**src/rtl/fu_pkg.sv**
```systemverilog
// Shared definitions for the function-unit scheduler: opcodes, flag bit positions, FSM states.
// The scheduler's optional per-requester op counters are enabled with FU_SCHED_OPCOUNT_EN.
package fu_pkg;

  localparam logic [4:0] FS_TRA   = 5'b00000;
  localparam logic [4:0] FS_INC   = 5'b00001;
  localparam logic [4:0] FS_ADD   = 5'b00010;
  localparam logic [4:0] FS_ADDC  = 5'b00011;
  localparam logic [4:0] FS_ADDNB = 5'b00100;
  localparam logic [4:0] FS_SUB   = 5'b00101;
  localparam logic [4:0] FS_DEC   = 5'b00110;
  localparam logic [4:0] FS_TRA2  = 5'b00111;
  localparam logic [4:0] FS_AND   = 5'b01000;
  localparam logic [4:0] FS_OR    = 5'b01010;
  localparam logic [4:0] FS_XOR   = 5'b01100;
  localparam logic [4:0] FS_NOT   = 5'b01110;
  localparam logic [4:0] FS_TRB   = 5'b10000;
  localparam logic [4:0] FS_SRB   = 5'b10100;
  localparam logic [4:0] FS_SLB   = 5'b11000;

  // Bit positions inside the {V,C,Zr,N,Il,Ir} flag vector
  localparam int FLG_V  = 5;
  localparam int FLG_C  = 4;
  localparam int FLG_ZR = 3;
  localparam int FLG_N  = 2;
  localparam int FLG_IL = 1;
  localparam int FLG_IR = 0;

  typedef enum logic [1:0] {
    ST_IDLE = 2'd0,
    ST_WAIT = 2'd1,
    ST_RESP = 2'd2
  } sched_state_t;

  // MF=1 only supports transfer/shift of B: S = 0000, 0100, 1000
  function automatic logic op_is_legal(input logic [4:0] op);
    return !op[4] || ((op[1:0] == 2'b00) && (op[3:2] != 2'b11));
  endfunction

endpackage

```
**src/rtl/fu_rr_arbiter.sv**
```systemverilog
// Two-way round-robin grant: on a contest the requester that did not win last time is chosen.
// Latency: purely combinational. Backpressure: none; the caller qualifies grants with its own state.
module fu_rr_arbiter (
  input  logic valid0,
  input  logic valid1,
  input  logic last_grant,
  output logic grant0,
  output logic grant1,
  output logic grant_id
);

  assign grant0   = valid0 && (!valid1 || last_grant);
  assign grant1   = valid1 && (!valid0 || !last_grant);
  assign grant_id = grant1;

endmodule

```
**src/rtl/fu_scheduler.sv**
```systemverilog
// Shares one function unit between two requesters (round robin); FU_SCHED_OPCOUNT_EN adds op counters.
// Latency: accept to rsp_valid is FU_LATENCY+1 cycles for legal ops, 1 cycle for illegal ops.
// Backpressure: one op in flight; no request is accepted until the response has been taken.
module fu_scheduler
  import fu_pkg::*;
#(
  parameter int DATA_W     = 16,
  parameter int FU_LATENCY = 1
) (
  input  logic              clock,
  input  logic              reset_n,
  input  logic              req0_valid,
  output logic              req0_ready,
  input  logic [4:0]        req0_op,
  input  logic [DATA_W-1:0] req0_a,
  input  logic [DATA_W-1:0] req0_b,
  input  logic              req1_valid,
  output logic              req1_ready,
  input  logic [4:0]        req1_op,
  input  logic [DATA_W-1:0] req1_a,
  input  logic [DATA_W-1:0] req1_b,
  output logic              rsp_valid,
  input  logic              rsp_ready,
  output logic              rsp_id,
  output logic [DATA_W-1:0] rsp_data,
  output logic [5:0]        rsp_flags,
  output logic              rsp_err,
  output logic [DATA_W-1:0] fu_a,
  output logic [DATA_W-1:0] fu_b,
  output logic [3:0]        fu_s,
  output logic              fu_mf,
  input  logic [DATA_W-1:0] fu_data,
  input  logic [5:0]        fu_flags,
  output logic [5:0]        status_flags,
  output logic              busy
`ifdef FU_SCHED_OPCOUNT_EN
  ,
  output logic [15:0]       op_count0,
  output logic [15:0]       op_count1
`endif
);

  sched_state_t      state, state_nxt;
  logic [1:0]        wait_cnt;
  logic              last_grant;
  logic              cur_id;
  logic              grant0, grant1, grant_id;
  logic              accept;
  logic [4:0]        acc_op;
  logic [DATA_W-1:0] acc_a, acc_b;

  fu_rr_arbiter u_arb (
    .valid0    (req0_valid),
    .valid1    (req1_valid),
    .last_grant(last_grant),
    .grant0    (grant0),
    .grant1    (grant1),
    .grant_id  (grant_id)
  );

  always_comb begin
    acc_op     = grant_id ? req1_op : req0_op;
    acc_a      = grant_id ? req1_a  : req0_a;
    acc_b      = grant_id ? req1_b  : req0_b;
    accept     = (state == ST_IDLE) && (grant0 || grant1);
    // readies are forced low while reset is asserted so every output reads 0
    req0_ready = reset_n && (state == ST_IDLE) && grant0;
    req1_ready = reset_n && (state == ST_IDLE) && grant1;
    rsp_valid  = (state == ST_RESP);
    busy       = (state != ST_IDLE);
    state_nxt  = state;
    case (state)
      ST_IDLE: if (accept) state_nxt = op_is_legal(acc_op) ? ST_WAIT : ST_RESP;
      ST_WAIT: if (wait_cnt == 2'd0) state_nxt = ST_RESP;
      ST_RESP: if (rsp_ready) state_nxt = ST_IDLE;
      default: state_nxt = ST_IDLE;
    endcase
  end

  always_ff @(posedge clock or negedge reset_n) begin
    if (!reset_n) state <= ST_IDLE;
    else          state <= state_nxt;
  end

  always_ff @(posedge clock or negedge reset_n) begin
    if (!reset_n) begin
      wait_cnt     <= 2'd0;
      last_grant   <= 1'b1;
      cur_id       <= 1'b0;
      fu_a         <= '0;
      fu_b         <= '0;
      fu_s         <= 4'd0;
      fu_mf        <= 1'b0;
      rsp_id       <= 1'b0;
      rsp_data     <= '0;
      rsp_flags    <= 6'd0;
      rsp_err      <= 1'b0;
      status_flags <= 6'd0;
    end else begin
      case (state)
        ST_IDLE: begin
          if (accept) begin
            cur_id <= grant_id;
            if (op_is_legal(acc_op)) begin
              fu_a     <= acc_a;
              fu_b     <= acc_b;
              fu_s     <= acc_op[3:0];
              fu_mf    <= acc_op[4];
              wait_cnt <= 2'(FU_LATENCY);
            end else begin
              // illegal op never reaches the unit; answer immediately with an error
              rsp_id    <= grant_id;
              rsp_data  <= '0;
              rsp_flags <= 6'd0;
              rsp_err   <= 1'b1;
            end
          end
        end
        ST_WAIT: begin
          if (wait_cnt != 2'd0) begin
            wait_cnt <= wait_cnt - 2'd1;
          end else begin
            rsp_id    <= cur_id;
            rsp_data  <= fu_data;
            rsp_flags <= fu_flags;
            rsp_err   <= 1'b0;
          end
        end
        ST_RESP: begin
          if (rsp_ready) begin
            last_grant <= rsp_id;
            if (!rsp_err) status_flags <= rsp_flags;
          end
        end
        default: ;
      endcase
    end
  end

`ifdef FU_SCHED_OPCOUNT_EN
  always_ff @(posedge clock or negedge reset_n) begin
    if (!reset_n) begin
      op_count0 <= 16'd0;
      op_count1 <= 16'd0;
    end else if (rsp_valid && rsp_ready && !rsp_err) begin
      if (rsp_id) op_count1 <= op_count1 + 16'd1;
      else        op_count0 <= op_count0 + 16'd1;
    end
  end
`endif

endmodule
```
**config.mk**
```make
export PLATFORM = asap7
export DESIGN_NAME = fu_scheduler
export DESIGN_NICKNAME = d
export VERILOG_FILES = /design/src/rtl/fu_pkg.sv /design/src/rtl/fu_rr_arbiter.sv /design/src/rtl/fu_scheduler.sv
export SDC_FILE = /design/constraint.sdc
export NUM_CORES = 1
export LEC_CHECK = 0
export BUFFER_PORTS_ARGS = -buffer_cell BUFx2_ASAP7_75t_R
export CORE_UTILIZATION = 40
export CORNER = WC
export DETAILED_ROUTE_END_ITERATION = 12
export MAX_ROUTING_LAYER = M5
export PLACE_DENSITY = 0.68
export RECOVER_POWER = 50
export SYNTH_ARGS = -nofsm -noshare
export SYNTH_HDL_FRONTEND = slang
export SYNTH_SLANG_ARGS = --single-unit
export TNS_END_PERCENT = 50
```
**constraint.sdc**
```tcl
# times in ps, capacitances in fF
create_clock -name clock -period 520 [get_ports clock]
set_clock_uncertainty 5 [all_clocks]
set_input_delay 52 -clock clock [delete_from_list [all_inputs] [get_ports clock]]
set_output_delay 52 -clock clock [all_outputs]
set_load 2 [all_outputs]
```
**asap7_excerpts/config.mk**
```make
# Excerpt of asap7/config.mk
# A value set with ?= is a default, which the design's own settings replace.
export DONT_USE_CELLS          = *x1p*_ASAP7* *xp*_ASAP7*
export DONT_USE_CELLS          += SDF* ICG*
export IO_PLACER_H             ?= M4
export IO_PLACER_V             ?= M5
export PLACE_DENSITY ?= 0.60
export MIN_ROUTING_LAYER       ?= M2
export MIN_CLK_ROUTING_LAYER   ?= M4
export MAX_ROUTING_LAYER       ?= M7
```
**asap7_excerpts/tech.lef**
```lef
# Excerpt of asap7/lef/asap7_tech_1x_201209.lef
LAYER M2
  TYPE ROUTING ;
  DIRECTION HORIZONTAL ;
  WIDTH 0.018 ;
  PITCH 0.045 0.036 ;
END M2
LAYER M3
  TYPE ROUTING ;
  DIRECTION VERTICAL ;
  PITCH 0.036 ;
  WIDTH 0.018 ;
END M3
LAYER M4
  TYPE ROUTING ;
  DIRECTION HORIZONTAL ;
  PITCH 0.048 ;
  WIDTH 0.024 ;
END M4
LAYER M5
  TYPE ROUTING ;
  DIRECTION VERTICAL ;
  PITCH 0.048 ;
  WIDTH 0.024 ;
END M5
LAYER M6
  TYPE ROUTING ;
  DIRECTION HORIZONTAL ;
  PITCH 0.064 ;
  WIDTH 0.032 ;
END M6
LAYER M7
  TYPE ROUTING ;
  DIRECTION VERTICAL ;
  PITCH 0.064 ;
  WIDTH 0.032 ;
  TYPE ROUTING ;
  DIRECTION VERTICAL ;
END M7
# Excerpt of asap7/lef/asap7sc7p5t_28_R_1x_220121a.lef
SITE asap7sc7p5t
  CLASS CORE ;
  SIZE 0.054 BY 0.270 ;
END asap7sc7p5t
```
**asap7_excerpts/setRC.tcl**
```tcl
# Excerpt of asap7/setRC.tcl
# Resistance in kohm and capacitance in fF, per um of wire. Final timing uses extracted values instead.
set_layer_rc -layer M2 -resistance 4.62311E-02 -capacitance 1.84542E-01
set_layer_rc -layer M3 -resistance 3.63251E-02 -capacitance 1.53955E-01
set_layer_rc -layer M4 -resistance 2.03083E-02 -capacitance 1.89434E-01
set_layer_rc -layer M5 -resistance 1.93005E-02 -capacitance 1.71593E-01
set_layer_rc -layer M6 -resistance 1.18619E-02 -capacitance 1.76146E-01
set_layer_rc -layer M7 -resistance 1.25311E-02 -capacitance 1.47030E-01
set_wire_rc -signal -resistance 3.23151E-02 -capacitance 1.73323E-01
set_wire_rc -clock -resistance 5.13971E-02 -capacitance 1.44549E-01
```
**asap7_excerpts/cells.lib**
```liberty
/* Parts of the Liberty data used for synthesis and timing (excerpt, values as in the source). It
   holds, for a selection of cell families, the type with the most instances after synthesis of run
   1. It also covers part of the worst setup path after layout of run 1. Delay tables are given for
   some arcs of that path, cut to the rows and columns near its slews and loads. Where several
   tables fit an arc's edges, the slowest sets its delay; tables that set no delay on this path are
   left out. All files have the units and conditions of the first. Everything else is left out. */
/* asap7/lib/NLDM/asap7sc7p5t_AO_RVT_SS_nldm_211120.lib.gz */
library (asap7sc7p5t_AO_RVT_SS_nldm_211120) {
  delay_model : table_lookup;
  capacitive_load_unit (1,ff);
  leakage_power_unit : "1pW";
  time_unit : "1ps";
  voltage_unit : "1V";
  input_threshold_pct_fall : 50;
  input_threshold_pct_rise : 50;
  nom_temperature : 100;
  nom_voltage : 0.63;
  output_threshold_pct_fall : 50;
  output_threshold_pct_rise : 50;
  slew_lower_threshold_pct_fall : 10;
  slew_lower_threshold_pct_rise : 10;
  slew_upper_threshold_pct_fall : 90;
  slew_upper_threshold_pct_rise : 90;
  operating_conditions (PVT_0P63V_100C) {
    process : 1;
    temperature : 100;
    voltage : 0.63;
  }
  lu_table_template (delay_template_7x7_x1) {
    variable_1 : input_net_transition;
    variable_2 : total_output_net_capacitance;
  }
  cell (AO21x1_ASAP7_75t_R) {
    area : 0.08748;
    leakage_power () {
      value : 1595.57;
    }
    pin (Y) {
      direction : output;
      function : "(A1 * A2) + (B)";
      max_capacitance : 46.08;
    }
    pin (A1) {
      direction : input;
      capacitance : 0.514506;
    }
    pin (A2) {
      direction : input;
      capacitance : 0.528252;
    }
    pin (B) {
      direction : input;
      capacitance : 0.529141;
    }
  }
  cell (AO21x2_ASAP7_75t_R) {
    area : 0.10206;
    pin (Y) {
      direction : output;
      function : "(A1 * A2) + (B)";
      max_capacitance : 92.16;
      timing () {
        related_pin : "B";
        timing_sense : positive_unate;
        timing_type : combinational;
        when : "(!A1 * A2)";
        cell_fall (delay_template_7x7_x1) {
          index_1 ("20, 40");
          index_2 ("1.44, 2.88");
          values ( \
            "42.0918, 47.4237", \
            "47.041, 52.3515" \
          );
        }
      }
    }
    pin (A1) {
      direction : input;
      capacitance : 0.514953;
    }
    pin (A2) {
      direction : input;
      capacitance : 0.529686;
    }
    pin (B) {
      direction : input;
      capacitance : 0.530288;
    }
  }
}
/* asap7/lib/NLDM/asap7sc7p5t_INVBUF_RVT_SS_nldm_220122.lib.gz */
library (asap7sc7p5t_INVBUF_RVT_SS_nldm_211120) {
  cell (INVx1_ASAP7_75t_R) {
    area : 0.04374;
    leakage_power () {
      value : 707.158;
    }
    pin (Y) {
      direction : output;
      function : "!A";
      max_capacitance : 46.08;
    }
    pin (A) {
      direction : input;
      capacitance : 0.578766;
    }
  }
}
/* asap7/lib/NLDM/asap7sc7p5t_OA_RVT_SS_nldm_211120.lib.gz */
library (asap7sc7p5t_OA_RVT_SS_nldm_211120) {
  lu_table_template (delay_template_7x7_x1) {
    variable_1 : input_net_transition;
    variable_2 : total_output_net_capacitance;
  }
  cell (OA21x2_ASAP7_75t_R) {
    area : 0.10206;
    leakage_power () {
      value : 2495.68;
    }
    pin (Y) {
      direction : output;
      function : "(A1 * B) + (A2 * B)";
      max_capacitance : 92.16;
      timing () {
        related_pin : "B";
        timing_sense : positive_unate;
        timing_type : combinational;
        when : "(A1 * !A2)";
        cell_rise (delay_template_7x7_x1) {
          index_1 ("10, 20, 40");
          index_2 ("1.44, 2.88, 5.76");
          values ( \
            "32.7354, 38.5181, 48.6489", \
            "35.238, 41.0318, 51.1656", \
            "40.1875, 45.9779, 56.11" \
          );
        }
      }
    }
    pin (A1) {
      direction : input;
      capacitance : 0.513005;
    }
    pin (A2) {
      direction : input;
      capacitance : 0.542924;
    }
    pin (B) {
      direction : input;
      capacitance : 0.531608;
    }
  }
}
/* asap7/lib/NLDM/asap7sc7p5t_SEQ_RVT_SS_nldm_220123.lib */
library (asap7sc7p5t_SEQ_RVT_SS_nldm_220123) {
  lu_table_template (delay_template_7x7) {
    variable_1 : input_net_transition;
    variable_2 : total_output_net_capacitance;
  }
  cell (DFFASRHQNx1_ASAP7_75t_R) {
    area : 0.37908;
    leakage_power () {
      value : 4004.39;
    }
    pin (QN) {
      direction : output;
      function : "IQN";
      max_capacitance : 46.08;
      timing () {
        related_pin : "CLK";
        timing_sense : non_unate;
        timing_type : rising_edge;
        cell_fall (delay_template_7x7) {
          index_1 ("20, 40, 80");
          index_2 ("5.76, 11.52");
          values ( \
            "129.978, 162.66", \
            "136.878, 169.595", \
            "147.952, 180.674" \
          );
        }
      }
    }
    pin (CLK) {
      direction : input;
      capacitance : 0.433982;
    }
    pin (D) {
      direction : input;
      capacitance : 0.527811;
    }
    pin (RESETN) {
      direction : input;
      capacitance : 0.704025;
    }
    pin (SETN) {
      direction : input;
      capacitance : 1.02641;
    }
    ff (IQN,IQNN) {
      clear : "!SETN";
      clocked_on : "CLK";
      next_state : "!D";
      preset : "!RESETN";
    }
  }
}
/* asap7/lib/NLDM/asap7sc7p5t_SIMPLE_RVT_SS_nldm_211120.lib.gz */
library (asap7sc7p5t_SIMPLE_RVT_SS_nldm_211120) {
  lu_table_template (delay_template_7x7_x1) {
    variable_1 : input_net_transition;
    variable_2 : total_output_net_capacitance;
  }
  cell (NAND2x1_ASAP7_75t_R) {
    area : 0.08748;
    leakage_power () {
      value : 1019.9;
    }
    pin (Y) {
      direction : output;
      function : "(!A) + (!B)";
      max_capacitance : 46.08;
      timing () {
        related_pin : "B";
        timing_sense : negative_unate;
        timing_type : combinational;
        cell_rise (delay_template_7x7_x1) {
          index_1 ("20, 40, 80");
          index_2 ("0.72, 1.44, 2.88");
          values ( \
            "17.548, 22.3197, 31.8669", \
            "23.1055, 29.3877, 39.2225", \
            "30.7731, 39.3122, 52.6255" \
          );
        }
      }
    }
    pin (A) {
      direction : input;
      capacitance : 0.924899;
    }
    pin (B) {
      direction : input;
      capacitance : 0.924444;
    }
  }
}
```
[After elaboration in Yosys (flattened, before gate mapping)]
Index checks and enable logic that the tools add are counted.
Storage, ports and cells
  register bits after elaboration: 73
  output and inout port bits: 71
Cells by class
  reduce and logical (&&, ||, !) cells: 28
  add/sub/neg operators: 1
  bitwise logic cells: 1
  muxes and demuxes: 28
  equal/unequal tests: 10
Operators with widths (count)
  $mux 16: 5
  $pmux 16 s2: 1
  $mux 6: 3
  $mux 2: 7
  $ne 2x2->1 const B: 6
  $pmux 6 s2: 1
  $reduce_and 3->1: 3
  $reduce_and 4->1: 2
  $logic_and 1x1->1: 7
  $logic_not 2->1: 3
  $mux 1: 6
  $pmux 2 s3: 1
  $reduce_bool 2->1: 3
  $mux 5: 1
  $logic_not 1->1: 4
  $logic_or 1x1->1: 4
  $ne 2x1->1 const B: 2
  $pmux 1 s2: 2
  $pmux 2 s2: 1
  $reduce_and 2->1: 2
  $eq 2x1->1 const B: 1
  $eq 2x2->1 const B: 1
  $sub 2x1->2 const B: 1
  $not 1->1: 1

[Longest topological paths before layout]
Gate-level depths: netlist of run 1.
  depth in word-level cells: 10
  depth in mapped cells: 9

[By module]
A second synthesis of run 1 with hierarchy kept.
Unflattened totals
  cell total of the unflattened synthesis: 422
  area, all modules: 58.189 um^2
Modules (own cells, without submodules)
  fu_scheduler: cells an instance 418, area each 57.839 um^2, times used 1, sequential area each 27.673 um^2
  fu_rr_arbiter: cells an instance 4, area each 0.350 um^2, times used 1, sequential area each 0.000 um^2

[Worst setup path before layout of run 1]
Ideal clock, no wire load.
  kind: register to register
  from: register last_grant
  to: register fu_a[0]
  clock period less this slack: 417.0 ps
  stages on the path, launching flop included: 9
  data arrival time: 377.9 ps
  path slack: 103.0 ps
  cell sequence: DFFASRHQNx1 > OAI21x1 > BUFx3 > AOI21x1 > AO21x1 > BUFx6f > BUFx12f > NAND2x1 > OA21x2
Between the ends
  cells in the longest elaborated chain, start to end: 8
RTL lines
  start, declared: line fu_scheduler.sv:45  | logic last_grant;
  start signal, assigned: line fu_scheduler.sv:131  | last_grant <= rsp_id;
  $logic_not 1->1: line fu_rr_arbiter.sv:13  | assign grant1 = valid1 && (!valid0 || !last_grant);
  $logic_or 1x1->1: line fu_rr_arbiter.sv:13
  $logic_and 1x1->1: line fu_rr_arbiter.sv:13
  $mux 5: line fu_scheduler.sv:62  | acc_op = grant_id ? req1_op : req0_op;
  $ne 2x2->1 / $logic_not 2->1 (equally long branches): line fu_pkg.sv:37  | return !op[4] || ((op[1:0] == 2'b00) && (op[3:2] != 2'b11));
  $logic_and 1x1->1: line fu_pkg.sv:37
  $logic_or 1x1->1: line fu_pkg.sv:37
  $reduce_and 3->1 (no source line)
  end signal, assigned: line fu_scheduler.sv:90  | fu_a <= '0;
  end signal, assigned: line fu_scheduler.sv:105  | fu_a <= acc_a;
  end, declared: line fu_scheduler.sv:28  | output logic [DATA_W-1:0] fu_a,
Parallel ways exist; a longest one is shown, timed or not.
A chain may end at the register's enable or synchronous reset.

[Worst setup path after layout of run 1]
  from: register last_grant
  to: register fu_a[7]
Same word-level chain as after synthesis.

[Use of the excerpt's cells after synthesis of run 1]
Cells by type
  DFFASRHQNx1: count 73, total area 27.673 um^2
  INVx1: count 71, total area 3.106 um^2
  OA21x2: count 47, total area 4.797 um^2
  NAND2x1: count 47, total area 4.112 um^2
  AO21x1: count 41, total area 3.587 um^2
  AO21x2: count 2, total area 0.204 um^2
  other types (20): count 112, total area 12.393 um^2
  total: count 393, total area 55.871 um^2

[Worst setup path after layout of run 1, arc by arc]
With extracted wires. A load is pins plus wire; the timer also models wire resistance, so a delay can differ from the table's value at that load.
Start of the path
  kind: register to register
  clock arrival at the launching flip-flop: 90.1 ps
Arcs
  DFFASRHQNx1: pins CLK->QN, edge in and out rise->fall, input wire delay 0.0 ps, input transition 32.3 ps, fanout 7, load capacitance 5.82 fF, arc delay 134.3 ps, output arrival 224.4 ps
  OA211x2: pins A1->Y, edge in and out fall->fall, input wire delay 0.3 ps, input transition 89.2 ps, fanout 1, load capacitance 0.65 fF, arc delay 64.1 ps, output arrival 288.8 ps
  AO21x2: pins B->Y, edge in and out fall->fall, input wire delay 0.1 ps, input transition 20.2 ps, fanout 4, load capacitance 2.71 fF, arc delay 46.7 ps, output arrival 335.6 ps
  AO21x2: pins A1->Y, edge in and out fall->fall, input wire delay 0.2 ps, input transition 24.6 ps, fanout 10, load capacitance 9.47 fF, arc delay 65.9 ps, output arrival 401.6 ps
  BUFx6f: pins A->Y, edge in and out fall->fall, input wire delay 0.9 ps, input transition 60.0 ps, fanout 34, load capacitance 27.91 fF, arc delay 60.3 ps, output arrival 462.8 ps
  NAND2x1: pins B->Y, edge in and out fall->rise, input wire delay 8.4 ps, input transition 65.3 ps, fanout 1, load capacitance 0.73 fF, arc delay 28.0 ps, output arrival 499.3 ps
  OA21x2: pins B->Y, edge in and out rise->rise, input wire delay 0.1 ps, input transition 30.4 ps, fanout 1, load capacitance 0.73 fF, arc delay 35.0 ps, output arrival 534.3 ps
At the end point
  data arrival time: 534.4 ps
  data required time: 576.3 ps
  path slack: 42.0 ps

==> summary.txt, run 1 <==
Setup path
  • Slowest Stage Delay on Critical Path: 134 ps
  • CP required: 576 ps
  • Critical Path Fanout Max: 34
  • Crit path DAT: 534 ps
  • Critical path launch point type: flip-flop
  • Buf+Inv Stages, Crit Path: 1
  • Slowest cell on crit path: DFFASRHQNx1
  • Worst r2r path cells: 6
  • Most frequent CP cell: AO21x2
  • Top delay family on crit path: compound AO/OA/AOI/OAI gates
  • Crit-path cells: OA211x2 -> AO21x2 -> AO21x2 -> BUFx6f -> NAND2x1 -> OA21x2
  • CP Class: flip-flop to flip-flop
  • Critical path depth: 6
  • Endpoint type of the worst setup path: flip-flop

Synth
  • Syn Inst Count: 393
  • Top-count cell post-synth: DFFASRHQNx1
  • Simple-Gate Fraction of Synth Area: 15.21%
  • Adder-Cell Fraction of Synth Area: 0%
  • Post-synth top area share: 49.53%
  • Xor/xnor cell area share of the yosys netlist: 0%
  • Compound-Gate Fraction of Synth Area: 24.48%
  • Register area share after synthesis: 49.53%
  • Synthesized area per cell: 0.1422 µm²
  • Post-synth top area cell: DFFASRHQNx1
  • Distinct cells, synth: 26
  • Dominant cells by area after synthesis: DFFASRHQNx1 (50%), OA21x2 (8.6%), NAND2x1 (7.4%), AO21x1 (6.4%), AND2x2 (5.6%)
  • #FFs+latches synth: 73
  • Largest family of logic cells by synthesized area: compound AO/OA/AOI/OAI gates
  • Post-synthesis async set-or-reset flop share: 100.0%
  • Post-Syn Area: 55.87 µm²
  • Most frequent cells after synthesis: DFFASRHQNx1 (73), INVx1 (71), NAND2x1 (47), OA21x2 (47), AO21x1 (41)
  • Top FF cell, synth: DFFASRHQNx1
  • Synth Warn #: 1

Timing
  • Worst-Margin Slew: 379.8 ps
  • Final Worst Setup Slack: 41.97 ps
  • Tcrit/Tclk final: 91.93%
  • Max-slew headroom: -18.68%
  • FMAX: 2092 MHz
  • Tmin final: 478.0 ps
  • Slew Viols, Final: 58
  • Final Hold Viols: 0
  • Final setup fails: 0
  • Setup_tns: 0 ps
  • RSZ-0062 raised after global routing: no

Route
  • DRT iter0 DRCs: 108
  • WL final: 1275 µm
  • Via density: 5.963
  • First-pass detailed-route iteration total: 4
  • Antenna-violating nets left: 0
  • Routed length per placed instance: 1.707 µm
  • DRC: 0
  • Vias: 4454

Power and ir drop
  • Pint: 0.3932 mW
  • Switching power: 0.2281 mW
  • Pwr dens: 8242 nW/µm²
  • Clock share of power: 12.7%
  • Gate power share: 49.8%
  • Leak Pwr: 725.3 nW
  • VDD IR max: 2.502 mV
  • Reg power frac: 37.5%
  • Sw frac: 36.68%

Worst hold path
  • Worst Hold Class: input pin to flip-flop
  • Hold Path Stages: 3

Clocking
  • Post-CTS sizing: 0
  • CTS tree: built
  • Root buffer cell: BUFx4
  • Total CTS buffers: 9
  • Clock Path Buffers: 2
  • Clock slew at reported path FFs: 32 ps
  • Worst-Skew Late Latency: 90 ps
  • Sink Count: 73
  • H-tree depth: 3

GRT
  • Global route total overflow: 0
  • Total track usage: 10.80%
  • Number of global-route vias before repair: 4276
  • Global-route wire length before repair: 2057 µm
  • Pin count of the biggest net entering global routing: 58

Floorplanning
  • Die area: 190.9 µm²
  • Initial cell density of the core: 40.88%
  • Die Height: 13.82 µm
  • Die Width: 13.82 µm
  • Core footprint: 136.7 µm²
  • Row count: 43
  • IO Count: 172

Outcome
  • Outcome: finished, violations left
  • Failing checks: max-slew violations

Place
  • Final HPWL DP: 946.2 µm
  • Placer Congestion: 0.6285
  • PortBufs: 171
  • Pre-CTS setup slack: 58.81 ps
  • Area after DPL: 72.04 µm²

Finish
  • # nets final: 759
  • Share of post-route cells with drive strength above 1: 49.77%
  • Inserted Diodes: 0
  • Util after Layout: 55.22%
  • Final non-filler cell area: 75.47 µm²
  • Area growth syn-to-layout: 35.07%

Run
  • # Max-Cap Violations: 0
[registers in the layout, indices dropped and copies added (netlist names)]
register,flops
state,2
rsp_err,1
cur_id,1
rsp_data,16
wait_cnt,2
last_grant,1
rsp_flags,6
fu_mf,1
rsp_id,1
fu_s,4
fu_b,16
fu_a,16
status_flags,6
[worst paths after layout]
| kind | start | endpoint | slack (ps) |
|---|---|---|---|
| max in group asynchronous | reset_n | rsp_data[14] | 322 |
| hold / removal | fu_data[1] | rsp_data[1] | 9 |
| hold reg to reg | rsp_id | rsp_id | 86 |
| min in group asynchronous | reset_n | cur_id | 31 |
| setup reg to reg | last_grant | fu_a[7] | 42 |
| setup / recovery | last_grant | fu_a[7] | 42 |
[cell families (layout without fill, tap and decap cells)]
logic type / after synthesis / in the layout
DFF: 73 / 73
and+or+nand+nor: 95 / 95
buffers and inverters: 97 / 292
other: 1 / 73
AOI/OAI and AO/OA: 127 / 128
[power by group through the flow]
stage          Combinational (mW)  Clock (mW)  Sequential (mW)
5_1_grt                     0.328      0.0855            0.237
2_1_floorplan               0.243           0            0.230
3_5_place_dp                0.308           0            0.236
6_report                    0.310      0.0792            0.233
4_1_cts                     0.313      0.0807            0.233
3_3_place_gp                0.305           0            0.236
[layer usage]
layer	wire (µm)	GRT usage (%)	share of wire, %	up-vias
M7	0	-	0	-
M6	0	-	0	0
M5	78	3.958	6.1	0
M4	136	3.113	11	80
M3	551	14.53	43	315
M2	508	19.58	40	2348
M1	-	-	-	1711
[metrics by stage]
| stage | hold WS [ps] | power [mW] | std cells |
|---|---|---|---|
| floorplan | 4.158 | 0.4731 | 465 |
| global placement | 62.41 | 0.5404 | 706 |
| detailed placement | 63.31 | 0.5446 | 706 |
| CTS | 5.601 | 0.6264 | 746 |
| global route | 2.008 | 0.6503 | 747 |
| finish | 9.494 | 0.6220 | 747 |
[cell usage in the layout, fill, tap and decap left out, types with 5 or more instances in the layout]
| master | instances |
|---|---|
| AND2x2 | 36 |
| AND3x1 | 5 |
| AO21x1 | 40 |
| AO22x1 | 5 |
| AO22x2 | 18 |
| AOI21x1 | 5 |
| BUFx2 | 206 |
| BUFx4 | 9 |
| DFFASRHQNx1 | 73 |
| INVx1 | 71 |
| NAND2x1 | 47 |
| OA21x2 | 48 |
| TIEHIx1 | 73 |
[worst register-to-register path, stage delays in order (launching register included)]
cell and delay (ps):
DFFASRHQNx1 134, OA211x2 64, AO21x2 47, AO21x2 66, BUFx6f 61, NAND2x1 36, OA21x2 35
[what timing repair did]
| item | in CTS | in global routing |
|---|---|---|
| setup buffers | 0 | 0 |
| setup endpoints to repair | 0 | 1 |
| hold buffers | 26 | 0 |
| hold endpoints to repair | 40 | 0 |
[cell type report]
class | instances | area [µm²]
Tap cell | 86 | 2.508
Inverter | 73 | 3.222
Timing Repair Buffer | 205 | 15.09
Multi-Input combinational cell | 223 | 22.29
Tie cell | 73 | 3.193
Fill cell | 755 | 61.21
Sequential cell | 73 | 27.67
Clock buffer | 14 | 1.487
(Power assumes the default switching activity.)
==> run 2, diff against run 1 <==
PLACE_DENSITY = 0.78   (was 0.68)
==> summary.txt, run 2 (synthesis results as in run 1) <==
Setup path
  • Endpoint type of the worst setup path: output pin
  • Buf+Inv Stages, Crit Path: 1
  • Worst r2r path cells: 5
  • Critical Path Fanout Max: 20
  • Slowest Stage Delay on Critical Path: 131 ps
  • Worst r2r src: last_grant
  • Crit path capture: req1_ready
  • Worst setup startpoint: last_grant
  • Reg2Reg Capture Point: rsp_data[6]
  • Critical path depth: 3
  • Crit-path cells: OA21x2 -> AND4x1 -> BUFx2
  • Top delay family on crit path: flip-flops
  • Worst R2R Setup Slack: 56 ps
  • Slowest cell on crit path: DFFASRHQNx1
  • CP Class: flip-flop to output pin
  • CP required: 463 ps
  • Crit path DAT: 413 ps
  • Critical path launch point type: flip-flop

Power and ir drop
  • Clock share of power: 14.1%
  • VDD IR max: 2.628 mV
  • Switching power: 0.2343 mW
  • Pint: 0.3974 mW
  • Pwr dens: 8373 nW/µm²
  • Leak Pwr: 728.4 nW
  • Sw frac: 37.05%
  • Reg power frac: 37.1%
  • Gate power share: 48.8%

Finish
  • # nets final: 757
  • Inserted Diodes: 0
  • Multi-input logic area: 22.29 µm²
  • Top Registers: fu_a: 16 flops, fu_b: 16 flops, rsp_data: 16 flops
  • Share of post-route cells with drive strength above 1: 49.70%
  • Util after Layout: 55.27%
  • Fillers: 709
  • Area growth syn-to-layout: 35.20%
  • Most common cell after layout, fill and taps aside: BUFx2
  • Most frequent cells in the layout: BUFx2 (201), DFFASRHQNx1 (73), TIEHIx1 (73)
  • Seq. cell area: 27.67 µm²

Floorplanning
  • Die Height: 13.82 µm
  • Core footprint: 136.7 µm²
  • Die Width: 13.82 µm
  • Initial cell density of the core: 40.88%
  • Die area: 190.9 µm²
  • Row count: 43
  • IO Count: 172

Place
  • Final HPWL DP: 976.7 µm
  • PortBufs: 171
  • Pre-CTS setup slack: 68.91 ps
  • Placer Congestion: 0.6445

Run
  • # Max-Cap Violations: 0

Timing
  • Tmin final: 469.6 ps
  • RSZ-0062 raised after global routing: no
  • Final setup fails: 0
  • Max-slew headroom: -19.35%
  • Setup_tns: 0 ps
  • Tcrit/Tclk final: 90.30%
  • Final Worst Setup Slack: 50.44 ps
  • Final Hold Viols: 0
  • Slew Viols, Final: 58
  • Worst-Margin Slew: 381.9 ps
  • Worst hold slack: 8.779 ps
  • FMAX: 2130 MHz

GRT
  • Total track usage: 10.91%
  • Pin count of the biggest net entering global routing: 58
  • Global route total overflow: 0
  • Global-route wire length before repair: 2080 µm
  • Number of global-route vias before repair: 4307

Clocking
  • Post-CTS Setup Bufs: 0
  • Sink Count: 73
  • Total CTS buffers: 9
  • Worst-Skew Late Latency: 91 ps
  • Clock Path Buffers: 2
  • Post-CTS sizing: 0
  • H-tree depth: 3
  • CTS tree: built
  • Clock slew at reported path FFs: 35 ps
  • Root buffer cell: BUFx4

Route
  • First-pass detailed-route iteration total: 4
  • M2 wire length: 547 µm
  • Routed length per placed instance: 1.796 µm
  • Antenna-violating nets left: 0
  • M3 wire length: 560 µm
  • DRT iter0 DRCs: 123
  • WL final: 1340 µm
  • Via density: 6.060
  • DRC: 0
  • Vias: 4521
  • WL M4: 159 µm

Outcome
  • Outcome: finished, violations left
  • Failing checks: max-slew violations

Worst hold path
  • Worst Hold Class: input pin to flip-flop
run 2: worst min-delay path by stage:
stage           startpoint            to  slack, ps  depth (start not counted)
4_1_cts        fu_flags[2]  rsp_flags[2]          6                          3
3_5_place_dp       reset_n      state[1]         59                          1
3_3_place_gp       reset_n      state[1]         59                          1
6_report       fu_flags[2]  rsp_flags[2]          9                          3
5_1_grt        fu_flags[4]  rsp_flags[4]          2                          3
2_1_floorplan      reset_n    last_grant          4                          0
run 2: per-stage QoR:
stage	cells	total power [mW]	area (µm²)
after global routing	746	0.6577	75.54
final	746	0.6325	75.54
after floorplan	465	0.4731	59.02
after global placement	704	0.5386	71.84
after detailed placement	704	0.5431	71.84
after CTS	745	0.6352	75.50
run 2: area by class of cell:
| class | count | area share (%) |
|---|---|---|
| clock buffer | 12 | 1.988 |
| multi-input combinational | 223 | 29.51 |
| clock inverter | 3 | 0.3474 |
| tap | 86 | 3.320 |
| tie | 73 | 4.227 |
| inverter | 73 | 4.266 |
| timing repair buffer | 203 | 19.71 |
| sequential | 73 | 36.63 |
run 2: power by group through the flow:
stage / logic (mW) / clock network, mW / registers, mW
floorplan: 0.243 / 0 / 0.230
global placement: 0.302 / 0 / 0.236
detailed placement: 0.306 / 0 / 0.237
CTS: 0.310 / 0.0908 / 0.234
global route: 0.325 / 0.0945 / 0.238
finish: 0.309 / 0.0890 / 0.235
run 2: worst reg2reg max path: cells and delay by family (launching register included):
| kind | cells | stage delay, ps |
|---|---|---|
| simple gates | 1 | 38 |
| flops | 1 | 135 |
| compound gates | 4 | 259 |
run 2: routing by layer:
| metal | global-route usage, % | share of wire (%) | vias to the layer above |
|---|---|---|---|
| M7 | - | 0 | - |
| M6 | - | 0 | 0 |
| M5 | 3.571 | 5.3 | 0 |
| M4 | 3.443 | 12 | 84 |
| M3 | 14.36 | 42 | 327 |
| M2 | 20.25 | 41 | 2402 |
| M1 | - | - | 1708 |
run 2: what timing repair did:
action | 4_1_cts | 5_1_grt
hold buffers | 26 | 0
setup endpoints to repair | 0 | 1
hold endpoints to repair | 40 | 0
==> run 3, diff against run 2 <==
CELL_PAD_IN_SITES_DETAIL_PLACEMENT = 0   (was default)
CELL_PAD_IN_SITES_GLOBAL_PLACEMENT = 2   (was default)
CORE_UTILIZATION = 31   (was 40)
PLACE_DENSITY = 0.91   (was 0.78)
SETUP_SLACK_MARGIN = 10.0   (was default)
==> summary.txt, run 3 (synthesis results as in run 1) <==
Finish
  • Share of post-route cells with drive strength above 1: 50.00%
  • Most common cell after layout, fill and taps aside: BUFx2
  • Fillers: 902
  • Multi-input logic area: 22.29 µm²
  • Util after Layout: 43.02%
  • Inserted Diodes: 0
  • Area growth syn-to-layout: 36.43%
  • Most frequent cells in the layout: BUFx2 (207), DFFASRHQNx1 (73), TIEHIx1 (73)
  • Post-Layout Cell Count: 762
  • # nets final: 761
  • Top Registers: fu_a: 16 flops, fu_b: 16 flops, rsp_data: 16 flops
  • Seq. cell area: 27.67 µm²

Clocking
  • Clock slew at reported path FFs: 33 ps
  • Worst-Skew Late Latency: 90 ps
  • Clock Path Buffers: 2
  • Sink Count: 73
  • Post-CTS sizing: 0
  • CTS tree: built
  • Root buffer cell: BUFx4
  • Total CTS buffers: 9
  • H-tree depth: 3

Route
  • First-pass detailed-route iteration total: 4
  • DRC: 0
  • WL final: 1369 µm
  • DRT iter0 DRCs: 48
  • Antenna-violating nets left: 0
  • Via density: 5.864
  • Vias: 4468
  • Routed length per placed instance: 1.797 µm

Timing
  • Worst hold slack: 8.913 ps
  • Worst-Margin Slew: 318.3 ps
  • Tcrit/Tclk final: 90.75%
  • RSZ-0062 raised after global routing: no
  • Final setup fails: 0
  • FMAX: 2119 MHz
  • Tmin final: 471.9 ps
  • Max-slew headroom: 0.5450%
  • Final Hold Viols: 0
  • Slew Viols, Final: 0
  • Setup_tns: 0 ps

Place
  • PortBufs: 171
  • Final HPWL DP: 1031 µm
  • Cells after DPL: 718
  • Placer Congestion: 0.6328

Setup path
  • Critical Path Fanout Max: 20
  • CP required: 463 ps
  • CP Class: flip-flop to output pin
  • Worst R2R Setup Slack: 52 ps
  • Endpoint type of the worst setup path: output pin
  • Worst setup startpoint: last_grant
  • Worst r2r src: last_grant
  • Reg2Reg Capture Point: rsp_data[9]
  • Worst r2r path cells: 5
  • Critical path launch point type: flip-flop
  • Crit path DAT: 415 ps
  • Crit path capture: req1_ready

Worst hold path
  • Hold path startpoint: fu_data[1]
  • Worst Hold Class: input pin to flip-flop

Power and ir drop
  • VDD IR max: 2.016 mV
  • Pwr dens: 8338 nW/µm²
  • Leak Pwr: 732.8 nW

Floorplanning
  • Row count: 49
  • IO Count: 172
  • Die Width: 15.42 µm
  • Die Height: 15.42 µm
  • Initial cell density of the core: 31.53%
  • Die area: 237.9 µm²
  • Core footprint: 177.2 µm²

GRT
  • Total track usage: 9.173%
  • Global route total overflow: 0
  • Pin count of the biggest net entering global routing: 49
  • Global-route wire length before repair: 2155 µm
  • Number of global-route vias before repair: 4262

Run
  • # Max-Cap Violations: 0

Outcome
  • Outcome: finished, final reports clean
==> run 3: changes by cell type in the layout (fill, tap and decap cells not counted), sizes merged <==
cell and delta:
BUF +6, INV -2
==> run 3: area by class of cell <==
cell class              count  area share (%)
clock buffers              14           2.295
clock inverters             1         0.09564
flip-flops and latches     73           36.30
multi-input cells         223           29.25
repair buffers            207           19.89
inverters                  73           4.227
tie cells                  73           4.189
well taps                  98           3.749
==> run 3: routing by layer <==
layer / share of wire, % / routed length (µm) / global-route usage (%)
M6: 0 / 0 / -
M7: 0 / 0 / -
M5: 4.2 / 58 / 2.558
M3: 39 / 536 / 11.42
M4: 12 / 167 / 3.538
M2: 44 / 607 / 17.61
==> run 3: worst min path at each step <==
stage | end | slack, ps | cells past startpoint
after global routing | rsp_data[1] | 0.9 | 3
after floorplan | last_grant | 4 | 0
final | rsp_data[1] | 9 | 3
after global placement | fu_b[3] | 70 | 1
after CTS | last_grant | 4 | 4
after detailed placement | fu_b[3] | 72 | 1
==> run 3: where the power goes <==
part           total [mW]  internal [mW]  switching [mW]
Clock              0.0911         0.0490          0.0420
Combinational       0.310          0.155           0.154
Sequential          0.234          0.198          0.0361
Total               0.636          0.403           0.232
==> run 3: timing repair <==
item | 4_1_cts | 5_1_grt
endpoints found under the setup margin | 1 | 0
setup buffers | 0 | 0
hold buffers | 28 | 0
endpoints found under the hold margin | 49 | 0
==> run 3: stage by stage <==
| step | total power [mW] | worst slack, ps | cell area, µm² |
|---|---|---|---|
| 6_report | 0.6355 | 48.10 | 76.22 |
| 5_1_grt | 0.6626 | 24.30 | 76.22 |
| 4_1_cts | 0.6400 | 39.20 | 76.25 |
| 3_5_place_dp | 0.5452 | 69.94 | 72.29 |
| 3_3_place_gp | 0.5426 | 76.12 | 72.29 |
| 2_1_floorplan | 0.4731 | 103.0 | 59.02 |
==> run 3: worst max-delay path, stage by stage, from the launching register on <==
cell         delay (ps)
DFFASRHQNx1         134
OA21x2               98
AND4x1               58
BUFx2                34
